**src/rtl/mdu_pkg.sv**
```systemverilog
// mdu_pkg: shared definitions for the iterative multiply/divide unit.
//   - op encodings carried on the op bus
//   - FSM state encoding
//   - datapath width and iteration count
package mdu_pkg;

    localparam int WIDTH = 32;
    localparam int ITER  = 32;

    localparam logic [1:0] OP_MULT  = 2'd0;
    localparam logic [1:0] OP_MULTU = 2'd1;
    localparam logic [1:0] OP_DIV   = 2'd2;
    localparam logic [1:0] OP_DIVU  = 2'd3;

    typedef enum logic [1:0] {
        IDLE = 2'd0,
        CALC = 2'd1,
        FIX  = 2'd2
    } state_t;

endpackage

```
**src/rtl/mul_div_unit_if.sv**
```systemverilog
// mul_div_unit_if: request/result bundle between the datapath and the
// multiply/divide unit.
//   master (datapath): drives start/op/busA/busB/hiWEn/loWEn/busW,
//                      reads hi/lo/busy/done
//   slave  (unit)    : the reverse
interface mul_div_unit_if #(
    parameter int WIDTH = 32
);
    logic             start;
    logic [1:0]       op;
    logic [WIDTH-1:0] busA;
    logic [WIDTH-1:0] busB;
    logic             hiWEn;
    logic             loWEn;
    logic [WIDTH-1:0] busW;
    logic [WIDTH-1:0] hi;
    logic [WIDTH-1:0] lo;
    logic             busy;
    logic             done;

    modport master (
        output start, op, busA, busB, hiWEn, loWEn, busW,
        input  hi, lo, busy, done
    );

    modport slave (
        input  start, op, busA, busB, hiWEn, loWEn, busW,
        output hi, lo, busy, done
    );
endinterface

```
**src/rtl/mdu_sign_fix.sv**
```systemverilog
// mdu_sign_fix: conditional two's-complement negation.
//   i_val : value (magnitude or raw operand)
//   i_neg : 1 = negate
//   o_val : i_neg ? -i_val : i_val
// Used both for operand magnitudes at issue and for the final sign
// correction of product/quotient/remainder. The magnitude of the most
// negative value is its own bit pattern, which is correct when read as
// an unsigned magnitude.
module mdu_sign_fix #(
    parameter int W = 32
) (
    input  logic [W-1:0] i_val,
    input  logic         i_neg,
    output logic [W-1:0] o_val
);
    assign o_val = i_neg ? ((~i_val) + W'(1)) : i_val;
endmodule

```
**src/rtl/mul_div_unit.sv**
```systemverilog
// mul_div_unit: iterative 32-cycle multiply/divide with HI/LO registers.
//   clk, rst : clock, asynchronous active-high reset
//   bus      : slave side of mul_div_unit_if
//              start/op/busA/busB  - operation request (sampled when idle)
//              hiWEn/loWEn/busW    - MTHI/MTLO writes (ignored when busy)
//              hi/lo               - result registers
//              busy                - operation in flight
//              done                - one-cycle pulse when HI/LO are written
// Timing: start edge E0, 32 CALC edges, FIX edge E33 writes HI/LO and
// raises done. Operands are latched as unsigned magnitudes; sign is
// restored in FIX.
module mul_div_unit #(
    parameter int WIDTH = 32,
    parameter int CNT_W = 5
) (
    input  logic           clk,
    input  logic           rst,
    mul_div_unit_if.slave  bus
);
    import mdu_pkg::*;

    state_t             r_state;
    logic [CNT_W-1:0]   r_cnt;
    logic [WIDTH-1:0]   r_a;        // multiplicand, or dividend shifting into quotient
    logic [WIDTH-1:0]   r_b;        // multiplier or divisor
    logic [WIDTH-1:0]   r_rem;
    logic [2*WIDTH-1:0] r_acc;
    logic               r_neg_q;    // negate product / quotient
    logic               r_neg_r;    // negate remainder (dividend sign)
    logic               r_is_div;
    logic [WIDTH-1:0]   r_hi, r_lo;
    logic               r_busy, r_done;

    logic               w_signed, w_is_div;
    logic [WIDTH-1:0]   w_abs_a, w_abs_b;
    logic [WIDTH:0]     w_sum;
    logic [WIDTH:0]     w_rem_sh;
    logic               w_ge;
    logic [2*WIDTH-1:0] w_fix_p;
    logic [WIDTH-1:0]   w_fix_q, w_fix_r;

    assign w_signed = (bus.op == OP_MULT) || (bus.op == OP_DIV);
    assign w_is_div = (bus.op == OP_DIV)  || (bus.op == OP_DIVU);

    mdu_sign_fix #(.W(WIDTH)) u_abs_a (
        .i_val(bus.busA), .i_neg(w_signed & bus.busA[WIDTH-1]), .o_val(w_abs_a));
    mdu_sign_fix #(.W(WIDTH)) u_abs_b (
        .i_val(bus.busB), .i_neg(w_signed & bus.busB[WIDTH-1]), .o_val(w_abs_b));

    mdu_sign_fix #(.W(2*WIDTH)) u_fix_p (
        .i_val(r_acc), .i_neg(r_neg_q), .o_val(w_fix_p));
    mdu_sign_fix #(.W(WIDTH)) u_fix_q (
        .i_val(r_a),   .i_neg(r_neg_q), .o_val(w_fix_q));
    mdu_sign_fix #(.W(WIDTH)) u_fix_r (
        .i_val(r_rem), .i_neg(r_neg_r), .o_val(w_fix_r));

    // Shift-add: add multiplicand into the upper half when the current
    // multiplier bit is set, then shift the whole accumulator right.
    assign w_sum = {1'b0, r_acc[2*WIDTH-1:WIDTH]} + (r_b[r_cnt] ? {1'b0, r_a} : '0);

    // Restoring step on the 33-bit shifted partial remainder; after the
    // conditional subtract it is below the divisor and fits in WIDTH bits.
    assign w_rem_sh = {r_rem, r_a[WIDTH-1]};
    assign w_ge     = (w_rem_sh >= {1'b0, r_b});

    always_ff @(posedge clk or posedge rst) begin
        if (rst) begin
            r_state  <= IDLE;
            r_cnt    <= '0;
            r_a      <= '0;
            r_b      <= '0;
            r_rem    <= '0;
            r_acc    <= '0;
            r_neg_q  <= 1'b0;
            r_neg_r  <= 1'b0;
            r_is_div <= 1'b0;
            r_hi     <= '0;
            r_lo     <= '0;
            r_busy   <= 1'b0;
            r_done   <= 1'b0;
        end else begin
            r_done <= 1'b0;
            case (r_state)
                IDLE: begin
                    if (bus.hiWEn) r_hi <= bus.busW;
                    if (bus.loWEn) r_lo <= bus.busW;
                    if (bus.start) begin
                        r_a      <= w_abs_a;
                        r_b      <= w_abs_b;
                        r_neg_q  <= w_signed & (bus.busA[WIDTH-1] ^ bus.busB[WIDTH-1]);
                        r_neg_r  <= w_signed & bus.busA[WIDTH-1];
                        r_is_div <= w_is_div;
                        r_cnt    <= '0;
                        r_acc    <= '0;
                        r_rem    <= '0;
                        r_busy   <= 1'b1;
                        r_state  <= CALC;
                    end
                end
                CALC: begin
                    if (r_is_div) begin
                        r_rem <= w_ge ? WIDTH'(w_rem_sh - {1'b0, r_b}) : w_rem_sh[WIDTH-1:0];
                        r_a   <= {r_a[WIDTH-2:0], w_ge};
                    end else begin
                        r_acc <= {w_sum, r_acc[WIDTH-1:1]};
                    end
                    r_cnt <= r_cnt + CNT_W'(1);
                    if (r_cnt == CNT_W'(ITER - 1)) r_state <= FIX;
                end
                FIX: begin
                    if (r_is_div) begin
                        // Divide by zero: quotient all ones; the remainder path
                        // already reproduces the dividend.
                        r_lo <= (r_b == '0) ? '1 : w_fix_q;
                        r_hi <= w_fix_r;
                    end else begin
                        {r_hi, r_lo} <= w_fix_p;
                    end
                    r_done  <= 1'b1;
                    r_busy  <= 1'b0;
                    r_state <= IDLE;
                end
                default: r_state <= IDLE;
            endcase
        end
    end

    assign bus.hi   = r_hi;
    assign bus.lo   = r_lo;
    assign bus.busy = r_busy;
    assign bus.done = r_done;

endmodule
```
**src/flat_wrapper.sv**
```systemverilog
// flat-port wrapper written by rule: the top's interface ports become plain ports
module mul_div_unit_flat import mdu_pkg::*;
#(
    parameter int WIDTH = 32,
    parameter int CNT_W = 5
)
  (clk, rst, bus_start, bus_op, bus_busA, bus_busB, bus_hiWEn, bus_loWEn, bus_busW, bus_hi, bus_lo, bus_busy, bus_done);
  mul_div_unit_if #(.WIDTH(WIDTH)) bus_i ();
  input  logic clk;
  input  logic rst;
  input wire logic [$bits(bus_i.start)-1:0] bus_start;
  input wire logic [$bits(bus_i.op)-1:0] bus_op;
  input wire logic [$bits(bus_i.busA)-1:0] bus_busA;
  input wire logic [$bits(bus_i.busB)-1:0] bus_busB;
  input wire logic [$bits(bus_i.hiWEn)-1:0] bus_hiWEn;
  input wire logic [$bits(bus_i.loWEn)-1:0] bus_loWEn;
  input wire logic [$bits(bus_i.busW)-1:0] bus_busW;
  output wire logic [$bits(bus_i.hi)-1:0] bus_hi;
  output wire logic [$bits(bus_i.lo)-1:0] bus_lo;
  output wire logic [$bits(bus_i.busy)-1:0] bus_busy;
  output wire logic [$bits(bus_i.done)-1:0] bus_done;
  assign bus_i.start = bus_start;
  assign bus_i.op = bus_op;
  assign bus_i.busA = bus_busA;
  assign bus_i.busB = bus_busB;
  assign bus_i.hiWEn = bus_hiWEn;
  assign bus_i.loWEn = bus_loWEn;
  assign bus_i.busW = bus_busW;
  assign bus_hi = bus_i.hi;
  assign bus_lo = bus_i.lo;
  assign bus_busy = bus_i.busy;
  assign bus_done = bus_i.done;
  mul_div_unit #(.WIDTH(WIDTH), .CNT_W(CNT_W)) u_core (.clk(clk), .rst(rst), .bus(bus_i));
endmodule
```
**config.mk**
```make
export PLATFORM = ihp-sg13g2
export DESIGN_NAME = mul_div_unit_flat
export DESIGN_NICKNAME = d
export VERILOG_FILES = /design/src/rtl/mdu_pkg.sv /design/src/rtl/mul_div_unit_if.sv /design/src/rtl/mdu_sign_fix.sv /design/src/rtl/mul_div_unit.sv /design/src/flat_wrapper.sv
export SDC_FILE = /design/constraint.sdc
export NUM_CORES = 1
export LEC_CHECK = 0
export BUFFER_PORTS_ARGS = -buffer_cell sg13g2_buf_2
export CORE_MARGIN = 17
export CORE_UTILIZATION = 50
export CTS_BUF_LIST = sg13g2_buf_4 sg13g2_buf_8
export DETAILED_ROUTE_END_ITERATION = 6
export PLACE_DENSITY = 0.72
export SETUP_SLACK_MARGIN = 0.5
export SYNTH_ARGS = -nofsm -noshare
export SYNTH_HDL_FRONTEND = slang
export SYNTH_HIERARCHICAL = 1
export SYNTH_SLANG_ARGS = --single-unit
export TNS_END_PERCENT = 30
```
**constraint.sdc**
```tcl
create_clock -name clk -period 5.3 [get_ports clk]
set_input_delay 0.795 -clock clk [delete_from_list [all_inputs] [get_ports clk]]
set_output_delay 0.795 -clock clk [all_outputs]
set_load 0.01 [all_outputs]
```
==> metrics <==
status completed; critical path arrival 4.37 ns; number of I/O port buffers 168; number of tapcells 0; row count 69; Mapped Area 34,740 um^2; gr ovfl total 0; area grow syn2layout 6.116%; synthesis-stage register bit count 236; Max clock buf depth 3; height of the die 297.6 um; most frequent CP cell o21ai_1; synth unique cells 42; Placed Cells 2,782; first-pass GRT wire length 123,600 um; Layout Utilization 0.5373; DRC viols 0; Worst Setup SP u_core/r_cnt[3]; top-count cell post-synth o21ai_1; CTS buffer count 39; CP cell instances buf_1 > mux2_1 > mux4_1 > nand3b_1 > nand4_1 > buf_1 > o21ai_1 > a221oi_1 > o21ai_1 > nand4_1 > a21oi_1 > a22oi_1 > nor3_2 > a21o_2 > a22oi_1 > nor3_2 > o21ai_1 > o21ai_1 > a21oi_1 > a22oi_1 > o21ai_1 > or3_1 > nand3_1; final hold violation count 0; CTS root buf buf_8; Mean Syn Cell Area 13.26 um^2; Clock Sinks 236; Routed WL per cell 28.66 um; Slowest cell on crit path nand4_1; Synth top area share 0.3328; MaxCap Viol Count 0; list of most frequent post-synthesis cells o21ai_1, nand2_1, xnor2_1; Cells after Synth 2,620; Final setup viols 0; Tmin final 4.209 ns; Slew HR 0.7715; CP endpoint u_core/r_acc[62]; Placer Congestion 0.5262; initial antenna violation count 0; hold buffers post-CTS 0; Synth area leaders dfrbpq_1, xnor2_1, o21ai_1, nand2_1, a21oi_1; RSZ-0062 raised after global routing false; All-Layer GR Usage 0.1157; CTS tree built; routed via count 18,940; Vias/cell 6.700; ANT cells 0; Worst Max-Slew Pin Slew 0.5730 ns; Placed Area 35,880 um^2; largest net degree at the start of global routing 9; power per cell area 290.7 nW/um^2; post-route ant nets 0; multi-input logic area 20,240 um^2; Placement Setup Slack 1.168 ns; Synth warnings 9; full die area 88,560 um^2; Synth area leader dfrbpq_1; number of global-route vias before repair 17,760; Syn Nets 2,723; post-layout instance area 36,860 um^2; Leakage 2158 nW; fraction of layout cells with a size suffix above 1 0.09023; post-CTS setup buffer count 0; FILL cells 3,979; hold crit path type reg -> reg; period utilisation layout 0.7942; worst setup path class reg -> reg; total routed wirelength 80,990 um; Fmax 237.6 MHz; r2r setup slk 1.09 ns; Initial Util 0.5063; register area 11,560 um^2; CP Capture Type flop; setup_tns 0 ns; FF-to-FF End u_core/r_acc[62]; sequential element share of the synthesized area 0.3328; drt pass-1 iters 5; Largest stage delay, worst path 0.49 ns; post-detail-place hpwl 66,410 um; WP data required 5.46 ns; iteration-0 DRC count of the detailed router 1,482; clock skew 0.02101 ns; Pins Over Slew Limit 0; H-tree lvl count 3; Critical R2R Launch u_core/r_cnt[3]; Tot Pwr 10.72 mW; worst hold slack 0.2846 ns; maximum VDD drop 17.55 mV; cts repair resizes 0; CP Max Fanout 8; Core Area 68,610 um^2; clock latency on the worst-skew pair 0.29 ns; final std cells w/o fill 2,826; Final Worst Setup Slack 1.091 ns; Primary FF master, synth dfrbpq_1; nets@finish 2,926; Worst R2R Path Depth 23; max-fanout violation count 0; Worst setup SP type flop; Die X 297.6 um; Clock transition at path regs 0.04 ns; Ports 169
==> where the power goes <==
group | internal [mW] | switching (mW) | total [mW]
combinational | 2.22 | 3.26 | 5.48
sequential | 3.52 | 0.662 | 4.18
clock | 0.573 | 0.479 | 1.05
==> sequential cells by signal (all words and copies together), names as in the netlist <==
signal	cells
u_core/r_acc	64
u_core/bus.hi	32
u_core/bus.lo	32
u_core/r_a	32
u_core/r_b	32
u_core/r_rem	32
u_core/r_cnt	5
u_core/r_state	2
u_core/bus.busy	1
u_core/bus.done	1
u_core/r_is_div	1
u_core/r_neg_q	1
u_core/r_neg_r	1
==> cells in the final DEF, fill, tap and decap left out, types with 18 or more instances in the layout <==
master      n
and2_1     43
or2_1      78
inv_1     125
nor2b_1    18
buf_2     168
or3_1      31
dfrbpq_1  236
mux2_1     37
xnor2_1   268
buf_8      41
a21oi_1   179
nor3_1     56
xor2_1     38
nand2b_1   76
nor4_1     23
or4_1      20
a22oi_1    77
buf_1     257
o21ai_1   369
nand3_1    44
nor2_1    166
nand2_1   367
==> cell families after synthesis <==
| logic type | count (synthesis) | share of synthesized area |
|---|---|---|
| buffers and inverters | 388 | 0.08446 |
| flip-flops | 236 | 0.3328 |
| XOR/XNOR | 306 | 0.1279 |
| AO/OA/AOI/OAI | 663 | 0.1824 |
| AND/OR/NAND/NOR | 985 | 0.2476 |
| multiplexers | 42 | 0.02481 |
==> worst min path at each step <==
stage / slack (ns) / to / cells after the start / from
3_3_place_gp: 0.27 / u_core/bus.lo[7] / 2 / u_core/bus.lo[7]
4_1_cts: 0.28 / u_core/bus.lo[8] / 2 / u_core/bus.lo[8]
3_5_place_dp: 0.27 / u_core/bus.lo[8] / 2 / u_core/bus.lo[8]
6_report: 0.28 / u_core/bus.lo[8] / 2 / u_core/bus.lo[8]
5_1_grt: 0.30 / u_core/bus.lo[7] / 2 / u_core/bus.lo[7]
2_1_floorplan: 0.29 / u_core/bus.lo[0] / 2 / u_core/bus.lo[0]
==> final cells by class <==
| cell class | instances | share of cell area |
|---|---|---|
| clock buffer | 41 | 0.02623 |
| clock inverter | 3 | 0.0004922 |
| sequential | 236 | 0.3136 |
| multi-input combinational | 1996 | 0.5491 |
| timing repair buffer | 425 | 0.09194 |
| inverter | 125 | 0.01856 |
==> layer usage <==
layer	wire length [um]	vias up	share of wire	track usage
Metal1	-	9325	-	-
Metal2	39800	8789	0.49	0.2871
Metal3	35590	815	0.44	0.1807
Metal4	5592	6	0.069	0.006402
Metal5	12	-	0.00015	0
==> critical path, delay by kind of cell (launching register included) <==
| family | cells | cell delay (ns) |
|---|---|---|
| mux | 2 | 0.41 |
| buf+inv | 2 | 0.44 |
| compound gates | 12 | 1.70 |
| simple gates | 7 | 1.31 |
| flops | 1 | 0.23 |
No activity file was read; power rests on OpenSTA's default activity.
